File: src/rtl/qam16_polar_demapper.sv
// qam16_polar_demapper
// Hard-decision 16-QAM demapper fed by the CORDIC vectoring stage (magnitude
// and phase). Each accepted sample is sliced into a Gray-coded 4-bit symbol
// and buffered in a small FIFO. A serializer then streams each symbol MSB-first.
// Optional feature: define QAM_DEMAP_STATS_EN to add the per-ring decision
// counters ring_cnt0/1/2.
//
// Handshake: a bit transfers on any rising edge where bit_valid && bit_ready.
// bit_out stays stable while bit_valid=1 and bit_ready=0. Upstream has no
// back-pressure: in_valid is a one-cycle strobe that is always accepted.
module qam16_polar_demapper #(
  parameter int                    WIDTH      = 16,
  parameter int                    WIDTH_WIRE = 18,
  parameter logic [WIDTH_WIRE-1:0] THR_LO     = 18'd7719,
  parameter logic [WIDTH_WIRE-1:0] THR_HI     = 18'd12489,
  parameter int                    FIFO_DEPTH = 4
) (
  input  logic                  clk,
  input  logic                  rst_n,
  input  logic                  in_valid,
  input  logic [WIDTH_WIRE-1:0] mag_in,
  input  logic [WIDTH-1:0]      phase_in,
  output logic                  bit_out,
  output logic                  bit_valid,
  input  logic                  bit_ready,
  output logic [3:0]            sym_out,
  output logic                  sym_valid,
  output logic                  ovf,
  output logic                  dbg_state_o
`ifdef QAM_DEMAP_STATS_EN
  ,
  output logic [15:0]           ring_cnt0,
  output logic [15:0]           ring_cnt1,
  output logic [15:0]           ring_cnt2
`endif
);

  localparam int AW = $clog2(FIFO_DEPTH);
  localparam int OW = WIDTH + 2;

  // Quadrant boundaries on the phase (pi = 25735).
  localparam logic [WIDTH-1:0]     PH_B1  = WIDTH'(12868);
  localparam logic [WIDTH-1:0]     PH_B2  = WIDTH'(25735);
  localparam logic [WIDTH-1:0]     PH_B3  = WIDTH'(38603);
  localparam logic [OW-1:0]        QSTEP  = OW'(12868);
  localparam logic signed [OW-1:0] NEAR_T = OW'(6434);

  typedef enum logic {S_IDLE, S_SHIFT} state_t;

  // ---------------- Stage 1: ring / quadrant / near slicing ----------------
  logic [1:0]            ring_d, quad_d;
  logic                  near_d;
  logic [OW-1:0]         base_w;
  logic signed [OW-1:0]  off_w;

  logic                  s1_valid_q;
  logic [1:0]            ring_q, quad_q;
  logic                  near_q;

  // Slice the incoming sample; the offset is signed so that a phase just
  // below a quadrant's nominal start (q*12868) counts as near that start.
  always_comb begin
    ring_d = 2'd2;
    if (mag_in < THR_LO)      ring_d = 2'd0;
    else if (mag_in < THR_HI) ring_d = 2'd1;

    quad_d = 2'd3;
    if (phase_in < PH_B1)      quad_d = 2'd0;
    else if (phase_in < PH_B2) quad_d = 2'd1;
    else if (phase_in < PH_B3) quad_d = 2'd2;

    base_w = QSTEP * OW'(quad_d);
    off_w  = $signed(OW'(phase_in)) - $signed(base_w);
    near_d = (off_w < NEAR_T);
  end

  // Stage 1 register: captures the slice on every in_valid strobe.
  always_ff @(posedge clk or negedge rst_n) begin
    if (!rst_n) begin
      s1_valid_q <= 1'b0;
      ring_q     <= 2'd0;
      quad_q     <= 2'd0;
      near_q     <= 1'b0;
    end else begin
      s1_valid_q <= in_valid;
      if (in_valid) begin
        ring_q <= ring_d;
        quad_q <= quad_d;
        near_q <= near_d;
      end
    end
  end

  // ---------------- Stage 2: levels, signs and Gray coding ----------------
  logic       i_big, q_big, i_pos, q_pos;
  logic [3:0] sym_d;
  logic [3:0] sym_q;
  logic       sym_valid_q;

  // Per-axis Gray code is {positive, small}: -3=00, -1=01, +1=11, +3=10.
  always_comb begin
    i_big = 1'b0;
    q_big = 1'b0;
    case (ring_q)
      2'd0: begin
        i_big = 1'b0;
        q_big = 1'b0;
      end
      2'd1: begin
        // Even quadrants lean towards the I axis near their start, odd ones
        // towards the Q axis.
        i_big = near_q ^ quad_q[0];
        q_big = ~(near_q ^ quad_q[0]);
      end
      default: begin
        i_big = 1'b1;
        q_big = 1'b1;
      end
    endcase
    i_pos = ~(quad_q[1] ^ quad_q[0]);
    q_pos = ~quad_q[1];
    sym_d = {i_pos, ~i_big, q_pos, ~q_big};
  end

  // Stage 2 register: holds the last decision and pulses sym_valid.
  always_ff @(posedge clk or negedge rst_n) begin
    if (!rst_n) begin
      sym_q       <= 4'd0;
      sym_valid_q <= 1'b0;
    end else begin
      sym_valid_q <= s1_valid_q;
      if (s1_valid_q) sym_q <= sym_d;
    end
  end

  assign sym_out   = sym_q;
  assign sym_valid = sym_valid_q;

  // ---------------- Symbol FIFO ----------------
  logic [3:0]  mem_q [FIFO_DEPTH];
  logic [AW:0] wr_ptr_q, rd_ptr_q;
  logic [AW:0] fill_w;
  logic        full_w, empty_w, push_w, drop_w, pop_w;
  logic [3:0]  head_w;
  logic        ovf_q;

  // FIFO status; a full FIFO still accepts a push when it pops on the same edge.
  always_comb begin
    fill_w  = wr_ptr_q - rd_ptr_q;
    full_w  = (fill_w == (AW+1)'(FIFO_DEPTH));
    empty_w = (fill_w == '0);
    head_w  = mem_q[rd_ptr_q[AW-1:0]];
    push_w  = sym_valid_q && (!full_w || pop_w);
    drop_w  = sym_valid_q && full_w && !pop_w;
  end

  // FIFO storage, no reset needed: occupancy is tracked by the pointers.
  always_ff @(posedge clk) begin
    if (push_w) mem_q[wr_ptr_q[AW-1:0]] <= sym_q;
  end

  // FIFO pointers and the sticky overflow flag.
  always_ff @(posedge clk or negedge rst_n) begin
    if (!rst_n) begin
      wr_ptr_q <= '0;
      rd_ptr_q <= '0;
      ovf_q    <= 1'b0;
    end else begin
      if (push_w) wr_ptr_q <= wr_ptr_q + 1'b1;
      if (pop_w)  rd_ptr_q <= rd_ptr_q + 1'b1;
      if (drop_w) ovf_q    <= 1'b1;
    end
  end

  assign ovf = ovf_q;

  // ---------------- Serializer FSM ----------------
  state_t     state_q, state_d;
  logic [1:0] cnt_q, cnt_d;
  logic [3:0] shreg_q, shreg_d;

  // Serializer next state and outputs; reloads on the last bit so that
  // back-to-back symbols stream without a bubble.
  always_comb begin
    state_d   = state_q;
    cnt_d     = cnt_q;
    shreg_d   = shreg_q;
    pop_w     = 1'b0;
    bit_valid = 1'b0;
    bit_out   = 1'b0;
    case (state_q)
      S_IDLE: begin
        if (!empty_w) begin
          pop_w   = 1'b1;
          shreg_d = head_w;
          cnt_d   = 2'd3;
          state_d = S_SHIFT;
        end
      end
      S_SHIFT: begin
        bit_valid = 1'b1;
        bit_out   = shreg_q[cnt_q];
        if (bit_ready) begin
          if (cnt_q != 2'd0) begin
            cnt_d = cnt_q - 2'd1;
          end else if (!empty_w) begin
            pop_w   = 1'b1;
            shreg_d = head_w;
            cnt_d   = 2'd3;
          end else begin
            state_d = S_IDLE;
          end
        end
      end
      default: state_d = S_IDLE;
    endcase
  end

  // Serializer state register.
  always_ff @(posedge clk or negedge rst_n) begin
    if (!rst_n) begin
      state_q <= S_IDLE;
      cnt_q   <= 2'd0;
      shreg_q <= 4'd0;
    end else begin
      state_q <= state_d;
      cnt_q   <= cnt_d;
      shreg_q <= shreg_d;
    end
  end

  assign dbg_state_o = state_q;

`ifdef QAM_DEMAP_STATS_EN
  logic [15:0] ring_cnt0_q, ring_cnt1_q, ring_cnt2_q;

  // Per-ring decision counters; dropped decisions are counted too.
  always_ff @(posedge clk or negedge rst_n) begin
    if (!rst_n) begin
      ring_cnt0_q <= 16'd0;
      ring_cnt1_q <= 16'd0;
      ring_cnt2_q <= 16'd0;
    end else if (s1_valid_q) begin
      case (ring_q)
        2'd0:    ring_cnt0_q <= ring_cnt0_q + 16'd1;
        2'd1:    ring_cnt1_q <= ring_cnt1_q + 16'd1;
        default: ring_cnt2_q <= ring_cnt2_q + 16'd1;
      endcase
    end
  end

  assign ring_cnt0 = ring_cnt0_q;
  assign ring_cnt1 = ring_cnt1_q;
  assign ring_cnt2 = ring_cnt2_q;
`endif

endmodule

File: config.mk
export PLATFORM = ihp-sg13g2
export DESIGN_NAME = qam16_polar_demapper
export DESIGN_NICKNAME = d
export VERILOG_FILES = /design/src/rtl/qam16_polar_demapper.sv
export SDC_FILE = /design/constraint.sdc
export NUM_CORES = 1
export LEC_CHECK = 0
export ABC_AREA = 0
export ABC_CLOCK_PERIOD_IN_PS = 3340
export BUFFER_PORTS_ARGS = -buffer_cell sg13g2_buf_2
export CELL_PAD_IN_SITES_DETAIL_PLACEMENT = 2
export CELL_PAD_IN_SITES_GLOBAL_PLACEMENT = 2
export CORE_MARGIN = 22
export CORE_UTILIZATION = 39
export DETAILED_ROUTE_END_ITERATION = 10
export PLACE_DENSITY_LB_ADDON = 0.1
export SYNTH_ARGS = -nofsm -noshare
export SYNTH_HDL_FRONTEND = slang
export SYNTH_SLANG_ARGS = --single-unit
File: constraint.sdc
create_clock -name clk -period 3.34 [get_ports clk]
set_input_delay 0.334 -clock clk [delete_from_list [all_inputs] [get_ports clk]]
set_output_delay 0.334 -clock clk [all_outputs]
set_load 0.05 [all_outputs]
# After elaboration in Yosys (flattened, before gate mapping)
# Memories as Yosys holds them, arrays and structs flattened.
# Index checks and enable logic that the tools add are counted.
# W data, S select, Z words.
dict set report totals {
  ff_bits 25
  ramBits 16
  input_bits 38
  output_inout_bits 9
  wordCells 76
  n_memories 1
}
dict set report classes {
  add_sub_neg 5
  n_mul 1
  n_lt_le_gt_ge 7
  n_eq_ne 4
  n_mux 28
  bitwise_logic 8
  n_reduce_logical 10
}
# name words width read_ports rd_ports_with_merged_regs write_ports line
set mem_list {}
lappend mem_list {mem_q 4 4 1 0 1 140} ;# logic [3:0] mem_q [FIFO_DEPTH];
# op count
set ops {}
lappend ops {{$lt A18 B13 Y1 const B} 1}
lappend ops {{$lt A18 B14 Y1 const B} 1}
lappend ops {{$lt A17 B14 Y1 const B} 1}
lappend ops {{$sub A16 B16 Y17} 1}
lappend ops {{$lt A16 B14 Y1 const B} 1}
lappend ops {{$lt A16 B15 Y1 const B} 1}
lappend ops {{$lt A16 B16 Y1 const B} 1}
lappend ops {{$mul A12 B2 Y14 const A} 1}
lappend ops {{$mux W2} 7}
lappend ops {{$mux W4} 3}
lappend ops {{$mux W1} 11}
lappend ops {{$pmux W1 S2} 4}
lappend ops {{$pmux W4 S2} 1}
lappend ops {{$add A3 B1 Y3 const B} 2}
lappend ops {{$not A1 Y1} 6}
lappend ops {{$ne A2 B2 Y1 const B} 2}
lappend ops {{$pmux W2 S2} 1}
lappend ops {{$eq A3 B3 Y1 const B} 1}
lappend ops {{$logic_and A1 B1 Y1} 3}
lappend ops {{$logic_not A3 Y1} 1}
lappend ops {{$lt A2 B3 Y1 const B} 1}
lappend ops {{$sub A3 B3 Y3} 1}
lappend ops {{$bmux W1 S2} 1}
lappend ops {{$eq A2 B1 Y1 const B} 1}
lappend ops {{other kinds (7)} 9}

# Logic depth before layout (Yosys ltp)
# Gate-level depths: netlist (run 1).
dict set report logic_depth {
  ltp_word 10
  mapped_depth 12
  mapped_depth_nobuf 10
}

# Worst setup path after synthesis (run 1)
# OpenSTA, ideal clock, no wires.
dict set report synth_path {
  kind {input port to flip-flop}
  startpoint {input phase_in[8]}
  endpoint {register near_q}
  setup_time_ns 0.119
  arrival_ns 1.755
  required_ns 3.221
  path_slack_ns 1.466
  cell_stages 12
  n_path_buf 2
  cell_sequence {buf_8 and2_1 nor4_2 o21ai_1 a221oi_1 buf_4 a221oi_1 a21oi_2 nand4_1 a22oi_1 mux2_1 a21o_1}
}
dict set report synth_between {
  elab_chain_cells 7
  word_cells_on_any_way 9
  cone_classes {add/sub: 1; mul: 1; order compare: 4; mux: 3}
}
# item line
set synth_lines {}
lappend synth_lines {{start: declaration} 22} ;# input logic [WIDTH-1:0] phase_in,
lappend synth_lines {{$lt A16 B16 Y1} 70} ;# else if (phase_in < PH_B3) quad_d = 2'd2;
lappend synth_lines {{$mux W1} 70}
lappend synth_lines {{$mux W2} 69} ;# else if (phase_in < PH_B2) quad_d = 2'd1;
lappend synth_lines {{$mux W2} 68} ;# if (phase_in < PH_B1) quad_d = 2'd0;
lappend synth_lines {{$mul A12 B2 Y14} 72} ;# base_w = QSTEP * OW'(quad_d);
lappend synth_lines {{$sub A16 B16 Y17 *} 73} ;# off_w = $signed(OW'(phase_in)) - $signed(base_w);
lappend synth_lines {{$lt A17 B14 Y1 *} 74} ;# near_d = (off_w < NEAR_T);
lappend synth_lines {{end signal: assignment} 89} ;# near_q <= near_d;
lappend synth_lines {{end: declaration} 58} ;# logic near_q;
# Mark *: on every way between the ends. The rest lies on a longest branch, timed or not.
# A chain may end at the register's enable or synchronous reset.

# Final worst setup path (run 1)
dict set report layout_path {
  startpoint {input phase_in[11]}
  endpoint {register near_q}
}
# Same word-level chain as after synthesis.

==> results of run 1 <==
-- metal layers --
layer,track usage,vias to the layer above
Metal1,-,1203
Metal2,0.151,1047
Metal3,0.101,8
Metal4,0,0
Metal5,0,-
-- report_power, final --
group          internal [uW]  total, uW  switching (uW)
clock                    105        221             115
combinational            273        495             222
sequential               890        994             104
total                   1270       1710             441
-- cell type report --
| cell class | count | area, sq um |
|---|---|---|
| tie | 16 | 116 |
| multi-input combinational | 218 | 2590 |
| clock buffer | 9 | 131 |
| clock inverter | 7 | 38.1 |
| inverter | 13 | 76.2 |
| sequential | 41 | 2010 |
| fill | 834 | 6780 |
| timing repair buffer | 59 | 512 |
-- worst max-delay path: stages --
cell and delay, ns:
buf_2 0.08, buf_1 0.14, nor4_2 0.15, o21ai_1 0.22
a221oi_1 0.40, buf_1 0.22, a221oi_1 0.11, a21oi_2 0.14
nand4_1 0.14, a22oi_1 0.12, mux2_1 0.19, a21o_1 0.11
-- cells in the mapped netlist (3+ instances only) --
library cell	number	area, sq um
inv_1	12	65.3
nor3_1	14	127
a21o_1	6	76.2
buf_1	4	29.0
a21oi_1	17	154
nand2b_1	8	72.6
a22oi_1	3	32.5
nand3_1	11	99.8
or4_1	4	58.1
a21oi_2	4	58.1
and2_1	7	63.5
nand4_1	5	54.4
buf_8	6	142
nor2_1	15	109
o21ai_1	23	209
nor4_1	3	32.7
mux2_1	26	472
or2_1	4	36.3
dfrbpq_1	41	2010
nand2_1	19	138
xnor2_1	13	189
a221oi_1	10	145
nor2b_1	4	36.3
or3_2	3	43.5
mux4_1	5	191
-- cell families after synthesis --
logic type             Yosys count  share of synthesized area
AND/OR/NAND/NOR                108                      0.208
AO/OA/AOI/OAI                   63                      0.138
flip-flops                      41                      0.410
multiplexers                    32                      0.139
buffers and inverters           27                     0.0599
XOR/XNOR                        15                     0.0444
other                            1                    0.00148
-- path summary, 6_finish.rpt --
kind	startpoint	to	slack, ns	depth (start not counted)
max	phase_in[11]	near_q	1.10	12
min in group asynchronous	rst_n	cnt_q[1]	0.30	1
max reg2reg	cnt_q[0]	mem_q[1][3]	1.77	7
min	s1_valid_q	sym_valid	0.28	0
min reg2reg	s1_valid_q	sym_valid	0.28	0
max in group asynchronous	rst_n	near_q	2.52	3
-- metrics by stage --
| stage | hold slack [ns] | setup WS (ns) | util | area [sq um] | power (uW) |
|---|---|---|---|---|---|
| 2_1_floorplan | 0.251 | 1.47 | - | 5010 | 1370 |
| 3_3_place_gp | 0.268 | 0.950 | 0.433 | 5310 | 1490 |
| 3_5_place_dp | 0.267 | 0.890 | 0.433 | 5310 | 1500 |
| 4_1_cts | 0.286 | 1.13 | 0.447 | 5480 | 1730 |
| 5_1_grt | 0.284 | 0.997 | 0.447 | 5480 | 1810 |
| 6_report | 0.282 | 1.10 | 0.447 | 5480 | 1710 |
-- sequential cells by signal (all words and copies together), names as in the netlist --
register     flops
s1_valid_q       1
wr_ptr_q         3
ovf              1
near_q           1
sym_out          4
mem_q           16
quad_q           2
cnt_q            2
ring_q           2
shreg_q          4
sym_valid        1
dbg_state_o      1
rd_ptr_q         3
==> impl_results.rst, run 1 <==
.. list-table::
   :header-rows: 1

   * - Metric
     - Value
   * - Most common cell after layout, fill and taps aside
     - buf_2
   * - Maximum vdd ir drop
     - 4.09 mV
   * - Final ANT Viol Nets
     - 0
   * - Count of placed standard cells including taps
     - 347
   * - Mean post-synth cell area
     - 17.1 sq um
   * - I/O pin count
     - 47
   * - Height of the chip
     - 156 um
   * - Wire length of the first global-routing pass
     - 16900 um
   * - Die X
     - 156 um
   * - Max-slew headroom at the worst pin
     - 0.827
   * - Via density per instance
     - 6.22
   * - Number of warnings issued by yosys
     - 1
   * - Final Hold Viols
     - 0
   * - Path type of the worst setup path
     - in -> reg
   * - Run status
     - finished, final reports clean
   * - Worst EP arrival
     - 2.36 ns
   * - Antenna diode count
     - 0
   * - Congestion Overflow GR
     - 0
   * - Global placer's final weighted congestion
     - 0.505
   * - HPWL after detailed placement
     - 8500 um
   * - First drt pass iteration count
     - 4
   * - Effective utilization at floorplan
     - 0.400
   * - Final number of max-transition violations
     - 0
   * - Total of hold buffers inserted after clock tree synthesis
     - 0
   * - Post-CTS sizing
     - 0
   * - Final setup fails
     - 0
   * - H-Tree Depth
     - 3
   * - Largest fanout on the critical path
     - 7
   * - Insertion delay of the later-clocked pin in the worst-skew pair
     - 0.23 ns
   * - Per-cell routed wire length
     - 28.7 um
   * - MaxCap Viol Count
     - 0
   * - Cell count after synthesis
     - 287
   * - Via count of the first global-routing pass
     - 2525
   * - Pins over their fanout limit
     - 0
   * - Slew at the pin closest to its max-slew limit
     - 0.433 ns
   * - Detail Route Metal4 WL
     - 49 um
   * - Initial DRC count
     - 71
   * - Core Box Area
     - 12300 sq um
   * - Type of the worst min-delay path
     - reg -> reg
   * - Leading register cell type out of synthesis
     - dfrbpq_1
   * - Clock sink count
     - 41
   * - Most used cells in the layout excluding fill and tap cells
     - 46 x buf_2, 41 x dfrbpq_1, 26 x mux2_1
   * - IO Port Bufs
     - 46
   * - Required time reported for the critical path endpoint
     - 3.46 ns
   * - Wirelength, routed
     - 10400 um
   * - Wire length on Metal3
     - 4970 um
   * - Power per cell area
     - 312 nW/um^2
   * - Post-Syn Area
     - 4900 sq um
   * - Post-CTS Setup Repair Bufs
     - 0
   * - Layout area overhead
     - 11.7%
   * - CTS tree
     - built
   * - LEAKAGE
     - 0.437 uW
   * - Max clock buf depth
     - 2
   * - Cell at the root of the clock tree
     - buf_4
   * - Setup repair after global routing missed its margin
     - no
   * - Share of the yosys chip area belonging to registers
     - 0.410
   * - Number of placement rows
     - 29
   * - Fmax
     - 446 MHz
   * - CTS Buf Count
     - 9
   * - Flops & latches, synth
     - 41
   * - Die ar.
     - 24400 sq um
   * - Non-filler instance count after layout
     - 363
   * - Shortest clock period the worst path allows after layout
     - 2.24 ns
   * - Final worst-path cycle share
     - 0.672
   * - Clock transition at path regs
     - 0.04 ns
   * - Top layer in use
     - Metal4
   * - Final-layout setup total negative slack
     - 0 ns
   * - Antenna violations before repair
     - 0
   * - Layout net count
     - 396
   * - Netlist cell types
     - 41
   * - Largest net degree at the start of global routing
     - 9
   * - Post-route DRC violation count
     - 0
   * - Skew final
     - 0.00334 ns
   * - Number of well taps
     - 0
   * - Total global-route track usage
     - 0.0616
   * - Endpoint class of the critical path
     - flop
   * - Via Count
     - 2258
   * - Kind of launch point of the worst setup path
     - input port
   * - Layout cell share with drive strength beyond 1
     - 0.196
   * - Metal2 Routed Length
     - 5410 um
(Power assumes the default switching activity.)
==> run 2: changes to the inputs <==
ABC_CLOCK_PERIOD_IN_PS = 2200   (was 3340)
clock period = 2.2 ns   (was 3.34 ns; I/O delays follow)
==> impl_results.rst, run 2 (same netlist as run 1, synthesis figures left out) <==
.. list-table::
   :header-rows: 1

   * - Metric
     - Value
   * - Antenna violations before repair
     - 0
   * - Clock transition at path regs
     - 0.04 ns
   * - Stage delay of the slowest cell on the critical path
     - 0.32 ns
   * - Cells traversed along the worst timing path
     - buf_2 > or3_2 > nand4_1 > o21ai_1 > a221oi_1 > buf_1 > nor2_2 > a221oi_1 > nor2b_1 > a221oi_1 > nand3b_1 > a21o_1
   * - Worst setup path startpoint
     - phase_in[4]
   * - CTS Buf Count
     - 9
   * - IO Port Bufs
     - 46
   * - Total of hold buffers inserted after clock tree synthesis
     - 0
   * - Effective utilization at floorplan
     - 0.400
   * - Slew at the pin closest to its max-slew limit
     - 0.474 ns
   * - Worst EP arrival
     - 1.98 ns
   * - Endpoint class of the critical path
     - flop
   * - Final number of max-transition violations
     - 0
   * - Insertion delay of the later-clocked pin in the worst-skew pair
     - 0.23 ns
   * - Clock sink count
     - 41
   * - Most common cell after layout, fill and taps aside
     - buf_2
   * - Antenna diode count
     - 0
   * - Skew final
     - 0.00295 ns
   * - Highest-delay cell along the critical path
     - a221oi_1
   * - Type of the worst min-delay path
     - in -> async
   * - Layout area overhead
     - 12.1%
   * - Launch instance of the worst register-to-register path
     - cnt_q[0]
   * - H-Tree Depth
     - 3
   * - Kind of launch point of the worst setup path
     - input port
   * - Layout cell share with drive strength beyond 1
     - 0.194
   * - Final-layout setup total negative slack
     - 0 ns
   * - Setup repair after global routing missed its margin
     - no
   * - Congestion Overflow GR
     - 0
   * - MaxCap Viol Count
     - 0
   * - HPWL after detailed placement
     - 8750 um
   * - Family with the most delay on the worst path
     - compound AO/OA/AOI/OAI gates
   * - Wirelength, routed
     - 10700 um
   * - Post-CTS Setup Repair Bufs
     - 0
   * - First drt pass iteration count
     - 4
   * - Non-filler instance count after layout
     - 366
   * - Filler cells
     - 823
   * - Cell at the root of the clock tree
     - buf_4
   * - Post-CTS sizing
     - 0
   * - CTS tree
     - built
   * - Total global-route track usage
     - 0.0626
   * - Final Hold Viols
     - 0
   * - Via count of the first global-routing pass
     - 2624
   * - Post-Route Utilization
     - 0.448
   * - Power per cell area
     - 474 nW/um^2
   * - Count of placed standard cells including taps
     - 350
   * - Max FFs per register
     - 16
   * - Post-route DRC violation count
     - 0
   * - Number of well taps
     - 0
   * - Area of combinational cells with multiple inputs
     - 2590 sq um
   * - FF/Latch Area
     - 2010 sq um
   * - Per-cell routed wire length
     - 29.3 um
   * - Largest fanout on the critical path
     - 7
   * - Final worst-path cycle share
     - 0.845
   * - Maximum vdd ir drop
     - 4.32 mV
   * - Die X
     - 156 um
   * - Final ANT Viol Nets
     - 0
   * - LEAKAGE
     - 0.436 uW
   * - Buffering stage count on the worst path with inverters included
     - 2
   * - Shortest clock period the worst path allows after layout
     - 1.86 ns
   * - Core Box Area
     - 12300 sq um
   * - Final setup fails
     - 0
   * - Run status
     - finished, final reports clean
   * - Most frequent cell on the critical path
     - a221oi_1
   * - Fmax
     - 538 MHz
   * - Max clock buf depth
     - 2
   * - Via density per instance
     - 6.19
   * - Height of the chip
     - 156 um
   * - I/O pin count
     - 47
   * - Layout net count
     - 399
   * - Required time reported for the critical path endpoint
     - 2.32 ns
   * - Largest net degree at the start of global routing
     - 9
   * - Via Count
     - 2265
   * - Number of placement rows
     - 29
   * - Max-slew headroom at the worst pin
     - 0.811
   * - Path type of the worst setup path
     - in -> reg
   * - Initial DRC count
     - 74
   * - Wire length of the first global-routing pass
     - 17100 um
   * - Pins over their fanout limit
     - 0
   * - Most used cells in the layout excluding fill and tap cells
     - 46 x buf_2, 41 x dfrbpq_1, 26 x mux2_1
   * - Die ar.
     - 24400 sq um
   * - Global placer's final weighted congestion
     - 0.504
-- run 2: metal layers --
metal / vias up / wire [um] / track usage
Metal3: 2 / 5150 / 0.106
Metal4: 0 / 2 / 0
Metal5: - / 0 / 0
Metal2: 1052 / 5590 / 0.150
Metal1: 1211 / - / -
-- run 2: power breakdown --
| group | total [uW] | internal (uW) | switching (uW) |
|---|---|---|---|
| logic | 761 | 415 | 346 |
| clock network | 335 | 160 | 175 |
| registers | 1510 | 1350 | 159 |
| total | 2610 | 1930 | 680 |
-- run 2: layout make-up --
class                   count  area share
clock inverters             7     0.00693
clock buffers               9      0.0238
flip-flops and latches     41       0.365
multi-input cells         218       0.472
repair buffers             62      0.0970
tie cells                  16      0.0211
inverters                  13      0.0139
-- run 2: worst paths after layout --
kind	slack (ns)	to	depth (start not counted)
min in group clk	0.22	cnt_q[0]	3
worst min register to register	0.29	ovf	1
worst min-delay path	0.21	cnt_q[1]	1
max in group asynchronous	1.50	quad_q[1]	3
worst max-delay path	0.34	near_q	12
worst max register to register	0.60	mem_q[2][3]	5
-- run 2: per-stage QoR --
stage                     power [uW]  hold slack (ns)  setup WS (ns)  area (sq um)
final                           2610            0.208          0.340          5500
after global routing            2740            0.200          0.204          5500
after CTS                       2630            0.203          0.353          5500
after detailed placement        2290            0.275          0.107          5330
after global placement          2270            0.268          0.157          5330
after floorplan                 2090            0.251          0.440          5010
==> run 3: changes to the inputs <==
ABC_AREA = 1   (was 0)
ABC_CLOCK_PERIOD_IN_PS = 1500   (was 2200)
CORE_UTILIZATION = 31   (was 39)
clock period = 1.5 ns   (was 2.2 ns; I/O delays follow)
==> impl_results.rst, run 3 <==
.. list-table::
   :header-rows: 1

   * - Metric
     - Value
   * - Metal4 Resource Use GR
     - 0
   * - Buffering stage count on the worst path with inverters included
     - 3
   * - Detail Route Metal4 WL
     - 63 um
   * - Largest fanout on the critical path
     - 3
   * - Busiest grt layer
     - Metal2
   * - Synth area leader
     - dfrbpq_1
   * - Initial DRC count
     - 84
   * - MaxCap Viol Count
     - 0
   * - Via density per instance
     - 5.15
   * - Hold Worst Slack
     - 0.0712 ns
   * - H-Tree Depth
     - 3
   * - Number of placement rows
     - 31
   * - Power per cell area
     - 652 nW/um^2
   * - Required time reported for the critical path endpoint
     - 1.61 ns
   * - Skew final
     - 0.00626 ns
   * - Layout area overhead
     - 29.7%
   * - Antenna violations before repair
     - 0
   * - Congestion Overflow GR
     - 0
   * - Share of the yosys chip area belonging to registers
     - 0.444
   * - Flops & latches, synth
     - 41
   * - Layout net count
     - 522
   * - Setup repair after global routing missed its margin
     - yes
   * - Number of well taps
     - 0
   * - Kind of launch point of the worst setup path
     - input port
   * - Core Box Area
     - 14100 sq um
   * - Max FFs per register
     - 16
   * - Shortest clock period the worst path allows after layout
     - 1.49 ns
   * - Run status
     - finished, final reports clean
   * - Highest-delay cell along the critical path
     - nor3_2
   * - Via Count
     - 2518
   * - IO Port Bufs
     - 46
   * - Max-slew headroom at the worst pin
     - 0.906
   * - Type of the worst min-delay path
     - in -> reg
   * - Clock transition at path regs
     - 0.04 ns
   * - Antenna diode count
     - 0
   * - Final setup fails
     - 0
   * - Netlist cell types
     - 27
   * - HPWL after detailed placement
     - 9070 um
   * - Number of warnings issued by yosys
     - 1
   * - Mean post-synth cell area
     - 13.2 sq um
   * - Leading cell types by count after synthesis
     - 68 x nand2_1, 47 x inv_1, 42 x o21ai_1, 41 x dfrbpq_1, 35 x nor2_1
   * - LEAKAGE
     - 0.524 uW
   * - Most area-consuming cells after synthesis
     - dfrbpq_1 44%, nand2_1 11%, o21ai_1 8.4%, inv_1 5.7%, nor2_1 5.6%
   * - Global placer's final weighted congestion
     - 0.497
   * - Total global-route track usage
     - 0.0563
   * - Cell at the root of the clock tree
     - buf_4
   * - Setup WS pre-CTS
     - -0.350 ns
   * - Max clock buf depth
     - 2
   * - Family with the most delay on the worst path
     - simple AND/OR/NAND/NOR gates
   * - Stage delay of the slowest cell on the critical path
     - 0.14 ns
   * - Final ANT Viol Nets
     - 0
   * - Metal3 track utilization from global routing
     - 0.0840
   * - Area share of the leading cell type in the synthesized netlist
     - 0.444
   * - Pins over their fanout limit
     - 0
   * - Cells traversed along the worst timing path
     - buf_2 > nor3_2 > nand3_1 > nand3_1 > nand2_2 > buf_2 > buf_1 > nand2b_1 > nand2_2 > nand3_1 > nand2_1 > nand2_2 > nand4_1 > nand3_1 > nand2_1 > nand2_1 > nand3_1 > a21oi_1
   * - Maximum vdd ir drop
     - 7.93 mV
   * - Wire length of the first global-routing pass
     - 17300 um
   * - Post-route DRC violation count
     - 0
   * - Per-cell routed wire length
     - 22.2 um
   * - Final worst-path cycle share
     - 0.991
   * - Pwr Total
     - 3820 uW
   * - Slew at the pin closest to its max-slew limit
     - 0.237 ns
   * - Total of hold buffers inserted after clock tree synthesis
     - 0
   * - Insertion delay of the later-clocked pin in the worst-skew pair
     - 0.23 ns
   * - Endpoint class of the critical path
     - flop
   * - Post-Syn Area
     - 4520 sq um
   * - Most frequent cell on the critical path
     - nand3_1
   * - Wirelength, routed
     - 10800 um
   * - Largest net degree at the start of global routing
     - 9
   * - Leading register cell type out of synthesis
     - dfrbpq_1
   * - Cell count after synthesis
     - 343
   * - Effective utilization at floorplan
     - 0.320
   * - I/O pin count
     - 47
   * - Die X
     - 165 um
   * - Via count of the first global-routing pass
     - 2846
   * - Final-layout setup total negative slack
     - 0 ns
   * - Worst EP arrival
     - 1.59 ns
   * - Metal2 Usage GRT
     - 0.149
   * - Most used cells in the layout excluding fill and tap cells
     - 67 x buf_1, 60 x nand2_1, 52 x inv_1
   * - Height of the chip
     - 165 um
   * - First drt pass iteration count
     - 4
   * - Count leader, synth
     - nand2_1
   * - Path type of the worst setup path
     - in -> reg
   * - Post-route cell area
     - 5860 sq um
   * - Placed cell area
     - 5490 sq um
   * - Final number of max-transition violations
     - 0
   * - Clock sink count
     - 41
   * - Final Hold Viols
     - 0
   * - Metal2 Routed Length
     - 6400 um
   * - Die ar.
     - 27100 sq um
   * - Fmax
     - 673 MHz
   * - CTS Buf Count
     - 9
   * - Wire length on Metal3
     - 4370 um
   * - Layout cell share with drive strength beyond 1
     - 0.192
   * - Setup ws final
     - 0.0141 ns
   * - Most common cell after layout, fill and taps aside
     - buf_1
   * - CTS tree
     - built
==> run 3: final timing paths <==
path                               end  depth (start not counted)         from  slack (ns)
max reg2reg                 shreg_q[2]                          8  wr_ptr_q[0]        0.16
min reg2reg                rd_ptr_q[2]                          1  rd_ptr_q[2]        0.29
max in group asynchronous    ring_q[1]                          2        rst_n        1.03
min                          ring_q[0]                          2     in_valid        0.07
max                             near_q                         18  phase_in[5]        0.01
min in group asynchronous  wr_ptr_q[1]                          1        rst_n        0.18
==> run 3: layout make-up <==
type,instances,area (sq um)
clock buffer,9,131
clock inverter,7,38.1
fill,1022,8260
inverter,49,288
multi-input combinational,246,2240
sequential,41,2010
tie,16,116
timing repair buffer,121,1040
==> run 3: metrics by stage <==
step           utilization  instances
2_1_floorplan            -        358
3_3_place_gp         0.389        463
3_5_place_dp         0.389        463
4_1_cts              0.409        485
5_1_grt              0.415        489
6_report             0.415        489
==> run 3: metal layers <==
layer,vias up,share of wire
Metal1,1418,-
Metal2,1077,0.59
Metal3,20,0.40
Metal4,3,0.0058
Metal5,-,0.00065
==> run 3: worst reg2reg max path: stages (launching register included) <==
cell and delay (ns):
dfrbpq_1 0.21, inv_1 0.09, a22oi_1 0.15, buf_1 0.10, nand4_1 0.12, o21ai_1 0.25, buf_4 0.19, nand2_1 0.06
o21ai_1 0.04
==> run 3: kinds of logic after synthesis <==
logic type | synth area share
AO/OA/AOI/OAI | 0.142
flip-flops | 0.444
other | 0.00161
AND/OR/NAND/NOR | 0.306
buffers and inverters | 0.0703
XOR/XNOR | 0.0353
==> run 3: power by group <==
| group | total, uW | internal, uW | switching [uW] |
|---|---|---|---|
| clock | 490 | 234 | 255 |
| combinational | 1220 | 487 | 736 |
| sequential | 2110 | 1960 | 151 |
==> run 3: repair_timing <==
action                                  CTS  global route
cloned                                    0             0
endpoints found under the setup margin    1            18
pin swaps                                 9            11
setup buffers                             6             6
resized for setup                        11            13
